`config.mk`:
```
export PLATFORM = asap7
export DESIGN_NAME = pwm_duty_sequencer
export DESIGN_NICKNAME = d
export VERILOG_FILES = /design/src/rtl/pwm_duty_sequencer.sv
export SDC_FILE = /design/constraint.sdc
export NUM_CORES = 1
export LEC_CHECK = 0
export ABC_AREA = 1
export CORE_ASPECT_RATIO = 1.1
export CORE_MARGIN = 1.5
export CORE_UTILIZATION = 40
export CORNER = BC
export CTS_BUF_LIST = BUFx4_ASAP7_75t_R
export CTS_CLUSTER_SIZE = 20
export DETAILED_ROUTE_END_ITERATION = 16
export DONT_BUFFER_PORTS = 1
export PLACE_DENSITY = 0.63
export REMOVE_ABC_BUFFERS = 1
export SETUP_SLACK_MARGIN = 2.0
export SLEW_MARGIN = 0
export SYNTH_ARGS = -nofsm -noshare
export SYNTH_HDL_FRONTEND = slang
export SYNTH_SLANG_ARGS = --single-unit
export TNS_END_PERCENT = 20
```
`constraint.sdc`:
```
# times in ps, capacitances in fF
create_clock -name clk -period 820 [get_ports clk]
set_input_delay 82 -clock clk [delete_from_list [all_inputs] [get_ports clk]]
set_output_delay 82 -clock clk [all_outputs]
set_load 2 [all_outputs]
```
`src/rtl/pwm_duty_sequencer.sv`:
```
// ============================================================================
// Module   : pwm_duty_sequencer
// Brief    : Ramps a PWM duty toward a requested target on period boundaries,
//            with immediate cut-off on fault or disable.
// Revision : 1.0
// ============================================================================
`default_nettype none

module pwm_duty_sequencer #(
    parameter int DATA_WIDTH   = 10,
    parameter int RAMP_STEP    = 8,
    parameter int STEP_PERIODS = 4
) (
    input  logic                  clk,
    input  logic                  rstN,
    input  logic                  enable,
    input  logic                  fault_in,
    input  logic                  fault_clr,
    input  logic                  req_valid,
    input  logic [DATA_WIDTH-1:0] req_duty,
    output logic                  req_ready,
    output logic [DATA_WIDTH-1:0] treshold,
    output logic                  drive_en,
    output logic [DATA_WIDTH-1:0] cur_duty,
    output logic                  busy,
    output logic                  fault_active
);

    localparam int                  c_pdiv_w    = (STEP_PERIODS > 1) ? $clog2(STEP_PERIODS) : 1;
    localparam logic [DATA_WIDTH-1:0] c_ones    = {DATA_WIDTH{1'b1}};
    localparam logic [DATA_WIDTH-1:0] c_zero    = '0;
    localparam logic [DATA_WIDTH-1:0] c_one     = {{(DATA_WIDTH-1){1'b0}}, 1'b1};
    localparam logic [DATA_WIDTH:0]   c_step    = (DATA_WIDTH+1)'(RAMP_STEP);
    localparam logic [c_pdiv_w-1:0]   c_pdiv_last = c_pdiv_w'(STEP_PERIODS - 1);
    localparam logic [c_pdiv_w-1:0]   c_pdiv_one  = {{(c_pdiv_w-1){1'b0}}, 1'b1};

    typedef enum logic [1:0] {
        ST_IDLE  = 2'd0,
        ST_RAMP  = 2'd1,
        ST_HOLD  = 2'd2,
        ST_FAULT = 2'd3
    } state_t;

    state_t                r_state, w_state_nxt;
    logic [DATA_WIDTH-1:0] r_pcnt;
    logic [c_pdiv_w-1:0]   r_pdiv, w_pdiv_nxt;
    logic [DATA_WIDTH-1:0] r_cur, w_cur_nxt;
    logic [DATA_WIDTH-1:0] r_target, w_target_nxt;
    logic [DATA_WIDTH-1:0] r_tresh, w_tresh_nxt;
    logic                  r_drive, w_drive_nxt;

    logic                  w_period_end;
    logic                  w_accept;
    logic [DATA_WIDTH:0]   w_tgt_ext, w_cur_ext, w_dist, w_mag, w_stepped;
    logic                  w_up;
    logic [DATA_WIDTH-1:0] w_cur_step;
    logic [DATA_WIDTH-1:0] w_step_tresh;

    assign w_period_end = (r_pcnt == c_ones);
    assign req_ready    = rstN & (r_state != ST_FAULT) & ~fault_in;
    assign w_accept     = req_valid & req_ready;

    // Step toward target one bit wider than the duty so neither direction can wrap.
    assign w_tgt_ext    = {1'b0, r_target};
    assign w_cur_ext    = {1'b0, r_cur};
    assign w_up         = (w_tgt_ext >= w_cur_ext);
    assign w_dist       = w_up ? (w_tgt_ext - w_cur_ext) : (w_cur_ext - w_tgt_ext);
    assign w_mag        = (w_dist > c_step) ? c_step : w_dist;
    assign w_stepped    = w_up ? (w_cur_ext + w_mag) : (w_cur_ext - w_mag);
    assign w_cur_step   = w_stepped[DATA_WIDTH-1:0];

    // Comparator fires when pcnt >= treshold, so -duty yields exactly duty high counts.
    assign w_step_tresh = (w_cur_step == c_zero) ? c_ones : (~w_cur_step + c_one);

    always_comb begin
        w_state_nxt  = r_state;
        w_pdiv_nxt   = r_pdiv;
        w_cur_nxt    = r_cur;
        w_target_nxt = r_target;
        w_tresh_nxt  = r_tresh;
        w_drive_nxt  = r_drive;

        if (fault_in) begin
            w_state_nxt  = ST_FAULT;
            w_pdiv_nxt   = '0;
            w_cur_nxt    = c_zero;
            w_target_nxt = c_zero;
            w_tresh_nxt  = c_ones;
            w_drive_nxt  = 1'b0;
        end else if (r_state == ST_FAULT) begin
            if (fault_clr) begin
                w_state_nxt = ST_IDLE;
            end
        end else if (!enable) begin
            w_state_nxt = ST_IDLE;
            w_pdiv_nxt  = '0;
            w_cur_nxt   = c_zero;
            w_tresh_nxt = c_ones;
            w_drive_nxt = 1'b0;
            if (w_accept) begin
                w_target_nxt = req_duty;
            end
        end else begin
            if (w_accept) begin
                w_target_nxt = req_duty;
            end
            case (r_state)
                ST_IDLE: begin
                    if (r_target != c_zero) begin
                        w_state_nxt = ST_RAMP;
                        w_pdiv_nxt  = '0;
                    end
                end
                ST_HOLD: begin
                    if (r_target != r_cur) begin
                        w_state_nxt = ST_RAMP;
                        w_pdiv_nxt  = '0;
                    end
                end
                ST_RAMP: begin
                    if (w_period_end) begin
                        if (r_pdiv == c_pdiv_last) begin
                            w_pdiv_nxt  = '0;
                            w_cur_nxt   = w_cur_step;
                            w_tresh_nxt = w_step_tresh;
                            w_drive_nxt = (w_cur_step != c_zero);
                            if (w_cur_step == r_target) begin
                                w_state_nxt = (r_target == c_zero) ? ST_IDLE : ST_HOLD;
                            end
                        end else begin
                            w_pdiv_nxt = r_pdiv + c_pdiv_one;
                        end
                    end
                end
                default: begin
                    w_state_nxt = ST_IDLE;
                end
            endcase
        end
    end

    always_ff @(posedge clk) begin
        if (!rstN) begin
            r_state  <= ST_IDLE;
            r_pcnt   <= c_zero;
            r_pdiv   <= '0;
            r_cur    <= c_zero;
            r_target <= c_zero;
            r_tresh  <= c_ones;
            r_drive  <= 1'b0;
        end else begin
            r_state  <= w_state_nxt;
            r_pcnt   <= r_pcnt + c_one;
            r_pdiv   <= w_pdiv_nxt;
            r_cur    <= w_cur_nxt;
            r_target <= w_target_nxt;
            r_tresh  <= w_tresh_nxt;
            r_drive  <= w_drive_nxt;
        end
    end

    assign treshold     = r_tresh;
    assign drive_en     = r_drive;
    assign cur_duty     = r_cur;
    assign busy         = (r_state == ST_RAMP);
    assign fault_active = (r_state == ST_FAULT);

endmodule

`default_nettype wire

```
==> results of run 1 <==
[Yosys cell counts, types with 4 or more instances]
master / number / share of area
OA211x2: 4 / 0.0076
XNOR2x2: 8 / 0.021
AOI21x1: 46 / 0.087
NOR2x2: 6 / 0.014
BUFx6f: 4 / 0.0095
BUFx2: 13 / 0.015
OA21x2: 12 / 0.020
XOR2x2: 28 / 0.073
BUFx3: 4 / 0.0057
NAND2x2: 7 / 0.017
INVx1: 83 / 0.059
AND3x1: 30 / 0.043
NAND3x1: 10 / 0.026
NAND2x1: 48 / 0.068
AND2x2: 19 / 0.027
AO21x1: 38 / 0.054
INVx2: 8 / 0.0076
OAI21x1: 53 / 0.10
DFFHQNx1: 45 / 0.21
NOR2x1: 58 / 0.082
[routing by layer]
| metal | global-route usage | routed length [um] | vias up |
|---|---|---|---|
| M1 | - | - | 1709 |
| M4 | 0.0150 | 66 | 41 |
| M6 | 0 | 0 | 0 |
| M2 | 0.125 | 442 | 2222 |
| M7 | 0 | 0 | - |
| M3 | 0.149 | 679 | 157 |
| M5 | 0.0169 | 39 | 2 |
[registers in the layout, indices dropped and copies added (netlist names)]
name,count
cur_duty,10
r_pcnt,10
r_target,10
treshold,10
r_pdiv,2
r_state,2
drive_en,1
[final cells by class]
class / instances / area share
clock buffer: 5 / 0.00809
sequential: 45 / 0.208
inverter: 92 / 0.0661
tap: 94 / 0.0435
clock inverter: 3 / 0.00416
multi-input combinational: 385 / 0.670
[final timing paths]
check | end | slack [ps] | depth (start not counted)
max | drive_en$_SDFFE_PP0P_ | 261 | 23
min | r_pcnt[2]$_SDFF_PN0_ | 34 | 1
max reg2reg | drive_en$_SDFFE_PP0P_ | 261 | 23
min reg2reg | r_pcnt[8]$_SDFF_PN0_ | 42 | 1
[cells by family (layout without fill, tap and decap cells)]
family                     count (synthesis)  count (layout)  share of synthesized area
AOI/OAI and AO/OA                        154             154                      0.271
xor gates and xnor gates                  36              36                     0.0937
adders and majority gates                  3               3                    0.00757
and+or+nand+nor                          192             192                      0.313
DFF                                       45              45                      0.213
buffers and inverters                    115             100                      0.102
[power breakdown]
group	switching, mW	internal [mW]
Sequential	0.00305	0.0846
Combinational	0.0660	0.0398
Clock	0.0310	0.0172
[worst max-delay path, cell delays in order, from the launching register on]
cell	delay, ps
DFFHQNx1	71
XOR2x2	42
NOR2x2	12
NAND2x1	11
AOI21x1	13
AOI21x1	54
NAND2x1	14
NAND2x1	14
XOR2x2	23
INVx1	8
NOR2x1	11
NAND2x2	21
NOR2x1	17
FAx1	57
INVx1	20
NOR2x1	17
OAI21x1	13
NOR2x2	14
OAI21x1	11
NOR2x2	15
NAND3x2	15
OAI21x1	32
NAND2x1	17
OA21x2	19
[through the flow]
| stage | hold WS [ps] | total power, mW | std cells | utilization | area [um^2] |
|---|---|---|---|---|---|
| after floorplan | 40.9 | 0.188 | 522 | - | 59.5 |
| after global placement | 41.9 | 0.196 | 616 | 0.417 | 62.3 |
| after detailed placement | 41.6 | 0.197 | 616 | 0.417 | 62.3 |
| after CTS | 33.9 | 0.243 | 624 | 0.422 | 63.0 |
| after global routing | 32.4 | 0.250 | 624 | 0.422 | 63.0 |
| final | 34.3 | 0.242 | 624 | 0.422 | 63.0 |
==> results.txt, run 1 <==
----------------------------------------------------
[Clock tree]
  Total number of H-tree levels ... 2
  CTS root buf ... BUFx4
  CTS tree ... done
  Clock latency reported for the late side of the worst-skew pair ... 44 ps
  Max Root-Sink Buffers ... 2
  CTS sink cnt ... 45
  TritonCTS Buffers ... 5
  Post-CTS Resized ... 0
  Clock transition at the registers of the reported paths ... 22 ps
  Hold buffer count at cts ... 0
  Post-CTS setup buffers ... 0

[Critical path]
  Origin of the worst setup path ... cur_duty[2]$_SDFFE_PP0P_
  CP Capture Type ... flip-flop
  Largest fanout of any net on the critical path ... 15
  Critical path arrival ... 595 ps
  Startpoint type of the worst setup path ... flip-flop
  Required time worst endpoint ... 857 ps
  Kind of critical path ... flip-flop to flip-flop
  Worst reg2reg path startpoint ... cur_duty[2]$_SDFFE_PP0P_

[Global routing]
  Via count of the first global-routing pass ... 4105
  Global-route wire length before repair ... 2.03 mm
  Maximum number of pins on one net before global-route repair ... 35
  GR Overflow Total ... 0
  GRT Util Overall ... 0.0643

[Timing]
  Fin Clk Skew ... 2.82 ps
  Final critical-path setup slack ... 261 ps
  Number of max-slew violations in the final report ... 0
  Unrepaired setup endpoints after global routing ... false
  Setup TNS ... 0 ps
  Time the worst path needs with I/O delays and setup ... 559 ps
  Worst max-slew margin expressed relative to the limit ... 0.623
  Number of endpoints with negative hold slack in the final report ... 0
  Final setup violation count ... 0
  Highest achievable clock rate ... 1790 MHz
  Final worst path period share ... 0.681
  Transition at the pin with the smallest max-transition slack ... 121 ps

[Logic synthesis]
  Yosys Warn Count ... 1
  Count of different cell masters after synthesis ... 31
  Share of flip-flops with an asynchronous set or reset after synthesis ... 0
  Dominant synthesized flop cell ... DFFHQNx1
  Synthesis-stage register bit count ... 45
  Avg Synthesized Cell Area ... 0.113 um^2
  Mapped Area ... 61.6 um^2
  Synthesized netlist cell count ... 545
  Sequential cell area fraction in the yosys report ... 0.213

[Finish]
  NumNets Final ... 546
  Storage cell area ... 13.1 um^2
  Antenna Cells ... 0
  Fill count ... 789
  Commonest cells after routing, fill and taps aside ... 83 x INVx1, 58 x NOR2x1, 53 x OAI21x1
  Most common cell after layout, fill and taps aside ... INVx1
  Area of the multi-input gates ... 42.2 um^2
  Relative area change from synthesis to final layout ... 2.27%
  Layout cell share with drive strength beyond 1 ... 0.200

[Floorplanning]
  Num ports ... 40
  Area of the core region ... 149 um^2
  Die footprint ... 238 um^2
  Die height ... 16.0 um
  Starting utilization of the core area ... 0.413
  Chip width ... 14.8 um
  Standard-cell rows ... 47

[Route]
  Count of routing violations after the opening detailed-route iteration ... 37
  Residual DRC count ... 0
  Vias per cell ... 6.62
  Wire per inst ... 1.97 um
  Aggregate routed wire length ... 1.23 mm
  Total via count in the routed design ... 4131
  Final antenna-violating net count ... 0
  DR pass1 iterations ... 4

[Place]
  Worst setup slack before clock tree synthesis ... 262 ps
  Final weighted congestion in routability-driven placement ... 0.554
  IO Port Bufs ... 0
  Detailed Place HPWL ... 1.04 mm

[Hold path]
  Hold path start ... rstN
  Path category of the worst min-delay check ... input port to flip-flop

[Power]
  Leakage ... 41.9 nW
  Cell area power density ... 3830 mW/mm^2
  Maximum resistive drop on vdd ... 1.17 mV

[Run status]
  Run status ... completed

[Run]
  Max-capacitance violation count ... 0

----------------------------------------------------
Power figures use the tool's default switching activity.
==> inputs of run 2 (changes only) <==
Clock period 820 ps to 540 ps, I/O delays scaled along.
==> run 2 against run 1 <==
Against the previous run: total power is 52% higher; worst hold slack worse by 26 ps; clock power is 41% higher; wire length is 4.2% higher; sequential cell count did not move; combinational power is 58% higher; sequential power rose by 51%; maximum frequency up 8.2%; non-clock buffer count up 20; first-iteration DRC count up 30%; setup slack worse by 240 ps; design area up 2.8%; critical endpoint is now treshold[0]$_SDFFE_PP1P_.
==> results.txt, run 2 (synthesis results as in run 1) <==
----------------------------------------------------
[Run status]
  Run status ... completed (unchanged)

[Place]
  Detailed Place HPWL ... 1.08 mm (was 1.04 mm)
  IO Port Bufs ... 0 (unchanged)
  Worst setup slack before clock tree synthesis ... 9.08 ps (was 262 ps)
  Number of cells in the design after placement ... 633 (was 616)
  Final weighted congestion in routability-driven placement ... 0.539 (was 0.554)

[Critical path]
  Startpoint type of the worst setup path ... flip-flop (unchanged)
  Required time worst endpoint ... 570 ps (was 857 ps)
  Largest fanout of any net on the critical path ... 8 (was 15)
  CP Capture Type ... flip-flop (unchanged)
  Kind of critical path ... flip-flop to flip-flop (unchanged)
  Critical path arrival ... 547 ps (was 595 ps)

[Finish]
  Fill count ... 791 (was 789)
  Antenna Cells ... 0 (unchanged)
  Commonest cells after routing, fill and taps aside ... 83 x INVx1, 58 x NOR2x1, 53 x OAI21x1 (unchanged)
  Post-Layout Cell Count ... 643 (was 624)
  Relative area change from synthesis to final layout ... 5.09% (was 2.27%)
  Most common cell after layout, fill and taps aside ... INVx1 (unchanged)
  Layout cell share with drive strength beyond 1 ... 0.231 (was 0.200)
  NumNets Final ... 566 (was 546)

[Clock tree]
  Clock latency reported for the late side of the worst-skew pair ... 44 ps (about the same)
  CTS tree ... done (unchanged)
  Total number of H-tree levels ... 2 (unchanged)
  TritonCTS Buffers ... 5 (unchanged)
  Max Root-Sink Buffers ... 2 (unchanged)
  CTS sink cnt ... 45 (unchanged)
  CTS root buf ... BUFx4 (unchanged)
  Clock transition at the registers of the reported paths ... 19 ps (was 22 ps)

[Timing]
  Unrepaired setup endpoints after global routing ... false (unchanged)
  Final worst path period share ... 0.956 (was 0.681)
  Final critical-path setup slack ... 23.5 ps (was 261 ps)
  Worst max-slew margin expressed relative to the limit ... 0.565 (was 0.623)
  Highest achievable clock rate ... 1940 MHz (was 1790 MHz)
  Final setup violation count ... 0 (unchanged)
  Number of max-slew violations in the final report ... 0 (unchanged)
  Time the worst path needs with I/O delays and setup ... 516 ps (was 559 ps)
  Transition at the pin with the smallest max-transition slack ... 139 ps (was 121 ps)
  Setup TNS ... 0 ps (unchanged)
  Number of endpoints with negative hold slack in the final report ... 0 (unchanged)
  Fin Clk Skew ... 3.21 ps (was 2.82 ps)

[Hold path]
  Path category of the worst min-delay check ... input port to flip-flop (unchanged)

[Floorplanning]
  Area of the core region ... 149 um^2 (unchanged)
  Die height ... 16.0 um (unchanged)
  Die footprint ... 238 um^2 (unchanged)
  Num ports ... 40 (unchanged)
  Standard-cell rows ... 47 (unchanged)
  Starting utilization of the core area ... 0.413 (unchanged)
  Chip width ... 14.8 um (unchanged)

[Power]
  Leakage ... 44.3 nW (was 41.9 nW)
  Cell area power density ... 5680 mW/mm^2 (was 3830 mW/mm^2)
  Total power of the final layout ... 0.368 mW (was 0.242 mW)
  Maximum resistive drop on vdd ... 1.24 mV (was 1.17 mV)

[Route]
  Total via count in the routed design ... 4328 (was 4131)
  Residual DRC count ... 0 (unchanged)
  Aggregate routed wire length ... 1.28 mm (was 1.23 mm)
  DR pass1 iterations ... 2 (was 4)
  Final antenna-violating net count ... 0 (unchanged)
  Vias per cell ... 6.73 (was 6.62)
  Count of routing violations after the opening detailed-route iteration ... 48 (was 37)
  Wire per inst ... 1.99 um (was 1.97 um)

[Run]
  Max-capacitance violation count ... 0 (unchanged)

[Global routing]
  Global-route wire length before repair ... 2.03 mm (about the same)
  GR Overflow Total ... 0 (unchanged)
  Via count of the first global-routing pass ... 4098 (was 4105)
  GRT Util Overall ... 0.0649 (was 0.0643)
  Maximum number of pins on one net before global-route repair ... 35 (unchanged)

----------------------------------------------------
==> run 2: cell types whose count changed in the layout (fill, tap and decap cells not counted) <==
cell and change:
BUFx4 +1, DFFHQNx2 +2, BUFx6f +1, BUFx3 +19, INVx5 -1, INVx2 +1, INVx3 -1, DFFHQNx1 -2
INVx4 -1
==> run 2: through the flow <==
stage	util	area [um^2]	hold WS, ps
3_3_place_gp	0.427	63.8	41.5
3_5_place_dp	0.427	63.8	41.5
2_1_floorplan	-	59.5	40.9
5_1_grt	0.434	64.8	5.15
4_1_cts	0.431	64.4	7.35
6_report	0.434	64.8	8.65
==> run 2: worst paths after layout <==
kind	startpoint	to	slack, ps	cells past startpoint
min	rstN	r_pcnt[7]$_SDFF_PN0_	9	1
max reg2reg	cur_duty[8]$_SDFFE_PP0P_	treshold[0]$_SDFFE_PP1P_	24	27
max	cur_duty[8]$_SDFFE_PP0P_	treshold[0]$_SDFFE_PP1P_	24	27
min reg2reg	r_pcnt[8]$_SDFF_PN0_	r_pcnt[8]$_SDFF_PN0_	42	1
==> run 2: routing by layer <==
| metal | share of wire | vias to the layer above | global-route usage | routed length, um |
|---|---|---|---|---|
| M7 | 0 | - | 0 | 0 |
| M5 | 0.028 | 0 | 0.0170 | 36 |
| M2 | 0.36 | 2382 | 0.128 | 466 |
| M3 | 0.55 | 161 | 0.150 | 703 |
| M6 | 0 | 0 | 0 | 0 |
| M1 | - | 1748 | - | - |
| M4 | 0.058 | 37 | 0.0147 | 74 |
==> run 2: area by class of cell <==
class / instances / area (um^2) / area share
inverters: 92 / 4.17 / 0.0644
well taps: 94 / 2.74 / 0.0423
repair buffers: 20 / 1.81 / 0.0279
multi-input cells: 385 / 42.2 / 0.652
flip-flops and latches: 45 / 13.2 / 0.203
clock inverters: 1 / 0.0583 / 0.000900
clock buffers: 6 / 0.612 / 0.00945
==> run 2: worst max-delay path: stages (launching register included) <==
cell and delay (ps):
DFFHQNx2 51, INVx3 16, NAND2x2 11, NAND2x1 19
NOR2x1 14, INVx1 10, OAI21x1 13, INVx1 16
OAI21x1 28, NAND2x1 17, NAND2x1 9, XOR2x2 27
INVx1 8, NOR2x1 11, NAND2x2 15, NOR2x1 15
FAx1 52, INVx1 18, NOR2x1 16, OAI21x1 17
NOR2x2 12, OAI21x1 14, NOR2x2 15, NAND3x2 12
OAI21x1 19, BUFx3 22, AOI21x1 9, OAI21x1 11
==> run 2: repair_timing <==
item                                    in CTS  in global routing
setup buffers                                0                  3
gates resized for setup                      0                  2
hold buffers                                 0                  0
endpoints found under the setup margin       0                  6
==> run 2: power breakdown <==
group	internal [mW]	total (mW)	switching, mW
logic	0.0646	0.168	0.103
registers	0.129	0.132	0.00363
clock network	0.0273	0.0678	0.0405
==> inputs of run 3 (changes only) <==
Clock period 540 ps to 490 ps, I/O delays scaled along.
==> run 3 against run 2 <==
Against the previous run: design area up 7.9%; core utilization up 3.4 points; register-to-register slack worse by 5 ps; die area unchanged.
==> results.txt, run 3 (synthesis results as in run 1) <==
----------------------------------------------------
[Run status]
  Run status ... completed (unchanged)

[Power]
  Cell area power density ... 6040 mW/mm^2 (was 5680 mW/mm^2)
  Maximum resistive drop on vdd ... 1.89 mV (was 1.24 mV)
  Leakage ... 51.5 nW (was 44.3 nW)

[Route]
  Vias per cell ... 6.45 (was 6.73)
  Wire per inst ... 1.86 um (was 1.99 um)
  Aggregate routed wire length ... 1.30 mm (was 1.28 mm)
  Residual DRC count ... 0 (unchanged)
  M2 WL ... 458 um (was 466 um)
  Total via count in the routed design ... 4518 (was 4328)
  Final antenna-violating net count ... 0 (unchanged)
  DR pass1 iterations ... 4 (was 2)
  Top Metal Used ... M5 (unchanged)
  Count of routing violations after the opening detailed-route iteration ... 50 (was 48)
  M3 wire length ... 729 um (was 703 um)
  M4 wire length ... 65 um (was 74 um)

[Timing]
  Transition at the pin with the smallest max-transition slack ... 119 ps (was 139 ps)
  Time the worst path needs with I/O delays and setup ... 471 ps (was 516 ps)
  Highest achievable clock rate ... 2120 MHz (was 1940 MHz)
  Number of max-slew violations in the final report ... 0 (unchanged)
  Worst max-slew margin expressed relative to the limit ... 0.627 (was 0.565)
  Fin Clk Skew ... 3.32 ps (was 3.21 ps)
  Final worst path period share ... 0.962 (was 0.956)
  Number of endpoints with negative hold slack in the final report ... 0 (unchanged)
  Hold Worst Slack ... 2.92 ps (was 8.65 ps)
  Final setup violation count ... 0 (unchanged)
  Unrepaired setup endpoints after global routing ... true (was false)

[Global routing]
  GRT Util Overall ... 0.0665 (was 0.0649)
  Via count of the first global-routing pass ... 4329 (was 4098)
  Maximum number of pins on one net before global-route repair ... 35 (unchanged)
  GR Overflow Total ... 0 (unchanged)
  Global-route wire length before repair ... 2.08 mm (was 2.03 mm)

[Floorplanning]
  Starting utilization of the core area ... 0.413 (unchanged)
  Area of the core region ... 149 um^2 (unchanged)
  Die footprint ... 238 um^2 (unchanged)
  Die height ... 16.0 um (unchanged)
  Standard-cell rows ... 47 (unchanged)
  Chip width ... 14.8 um (unchanged)
  Num ports ... 40 (unchanged)

[Finish]
  Final core area utilization ... 0.468 (was 0.434)
  Relative area change from synthesis to final layout ... 13.4% (was 5.09%)
  Antenna Cells ... 0 (unchanged)
  Commonest cells after routing, fill and taps aside ... 82 x INVx1, 72 x BUFx3, 58 x NOR2x1 (was 83 x INVx1, 58 x NOR2x1, 53 x OAI21x1)
  NumNets Final ... 622 (was 566)
  Layout cell share with drive strength beyond 1 ... 0.307 (was 0.231)
  Most common cell after layout, fill and taps aside ... INVx1 (unchanged)
  Post-Layout Cell Count ... 700 (was 643)

[Place]
  Number of cells in the design after placement ... 678 (was 633)
  Detailed Place HPWL ... 1.11 mm (was 1.08 mm)
  Final weighted congestion in routability-driven placement ... 0.557 (was 0.539)
  IO Port Bufs ... 0 (unchanged)

[Clock tree]
  Max Root-Sink Buffers ... 2 (unchanged)
  Clock latency reported for the late side of the worst-skew pair ... 44 ps (about the same)
  CTS root buf ... BUFx4 (unchanged)
  Total number of H-tree levels ... 2 (unchanged)
  CTS sink cnt ... 45 (unchanged)
  TritonCTS Buffers ... 5 (unchanged)
  CTS tree ... done (unchanged)
  Clock transition at the registers of the reported paths ... 20 ps (was 19 ps)

[Critical path]
  Critical path arrival ... 502 ps (was 547 ps)
  Cell depth of the worst flop-to-flop path ... 25 (was 27)
  CP Capture Type ... flip-flop (unchanged)
  Capturing point of the worst reg2reg path ... treshold[1]$_SDFFE_PP1P_ (was treshold[0]$_SDFFE_PP1P_)
  Largest fanout of any net on the critical path ... 7 (was 8)
  Worst setup slack for register-to-register paths ... 19 ps (was 24 ps)
  Required time worst endpoint ... 520 ps (was 570 ps)
  Worst reg2reg path startpoint ... cur_duty[5]$_SDFFE_PP0P_ (was cur_duty[8]$_SDFFE_PP0P_)
  Origin of the worst setup path ... cur_duty[5]$_SDFFE_PP0P_ (was cur_duty[8]$_SDFFE_PP0P_)
  Kind of critical path ... flip-flop to flip-flop (unchanged)
  Startpoint type of the worst setup path ... flip-flop (unchanged)

[Hold path]
  Hold path depth ... 1 (unchanged)
  End of the worst hold path ... r_pcnt[2]$_SDFF_PN0_ (was r_pcnt[7]$_SDFF_PN0_)
  Path category of the worst min-delay check ... input port to flip-flop (unchanged)
  Hold path start ... rstN (unchanged)

[Run]
  Max-capacitance violation count ... 0 (unchanged)

----------------------------------------------------
run 3: worst max path at each step:
stage                                           to  slack, ps  cells after the start
after floorplan              drive_en$_SDFFE_PP0P_        -33                     23
after global placement    treshold[3]$_SDFFE_PP1P_       -0.7                     25
after detailed placement  treshold[3]$_SDFFE_PP1P_         -8                     25
after CTS                 treshold[5]$_SDFFE_PP1P_          3                     25
after global routing      treshold[5]$_SDFFE_PP1P_       -0.3                     26
final                     treshold[1]$_SDFFE_PP1P_         19                     25
run 3: metal layers:
metal  GRT usage  vias up
M7             0        -
M6             0        0
M5        0.0192        0
M4        0.0132       39
M3         0.156      148
M2         0.128     2470
M1             -     1861
run 3: final cells by class:
| class | instances | area [um^2] |
|---|---|---|
| Timing Repair Buffer | 76 | 6.81 |
| Clock inverter | 2 | 0.131 |
| Fill cell | 829 | 79.5 |
| Inverter | 92 | 4.18 |
| Multi-Input combinational cell | 385 | 42.3 |
| Sequential cell | 45 | 13.2 |
| Clock buffer | 6 | 0.612 |
| Tap cell | 94 | 2.74 |
run 3: what timing repair did:
| item | CTS | global route |
|---|---|---|
| hold buffers | 0 | 1 |
| endpoints found under the setup margin | 7 | 10 |
| cloned | 0 | 0 |
| endpoints found under the hold margin | 0 | 1 |
| pin swaps | 3 | 2 |
| resized for setup | 2 | 2 |
| setup buffers | 6 | 7 |
run 3: worst max-delay path: stages (launching register included):
cell,delay [ps]
DFFHQNx1,46
BUFx3,18
NAND2x1,12
AO21x1,26
INVx1,14
OAI21x1,14
OAI21x1,28
NAND2x1,12
NAND2x1,10
XOR2x2,27
INVx1,8
NOR2x1,11
NAND2x2,10
NOR2x1,12
FAx1,45
INVx1,15
NOR2x1,16
OAI21x1,17
NOR2x2,12
OAI21x1,14
NOR2x2,15
NAND3x2,12
OAI21x1,20
BUFx6f,19
AOI21x1,8
OAI21x1,10
run 3: power by group:
| part | internal (mW) | total (mW) | switching (mW) |
|---|---|---|---|
| Sequential | 0.142 | 0.145 | 0.00340 |
| Combinational | 0.0828 | 0.200 | 0.117 |
| Clock | 0.0311 | 0.0772 | 0.0461 |
run 3: stage by stage:
stage                     total power [mW]  setup TNS (ps)  cell area (um^2)  worst slack [ps]
final                                0.422               0              69.9              18.8
after global routing                 0.436          -0.259              69.9            -0.259
after CTS                            0.423               0              69.2              2.58
after detailed placement             0.343           -45.5              67.9             -7.65
after global placement               0.343           -2.45              67.9            -0.678
after floorplan                      0.314            -227              59.5             -32.8
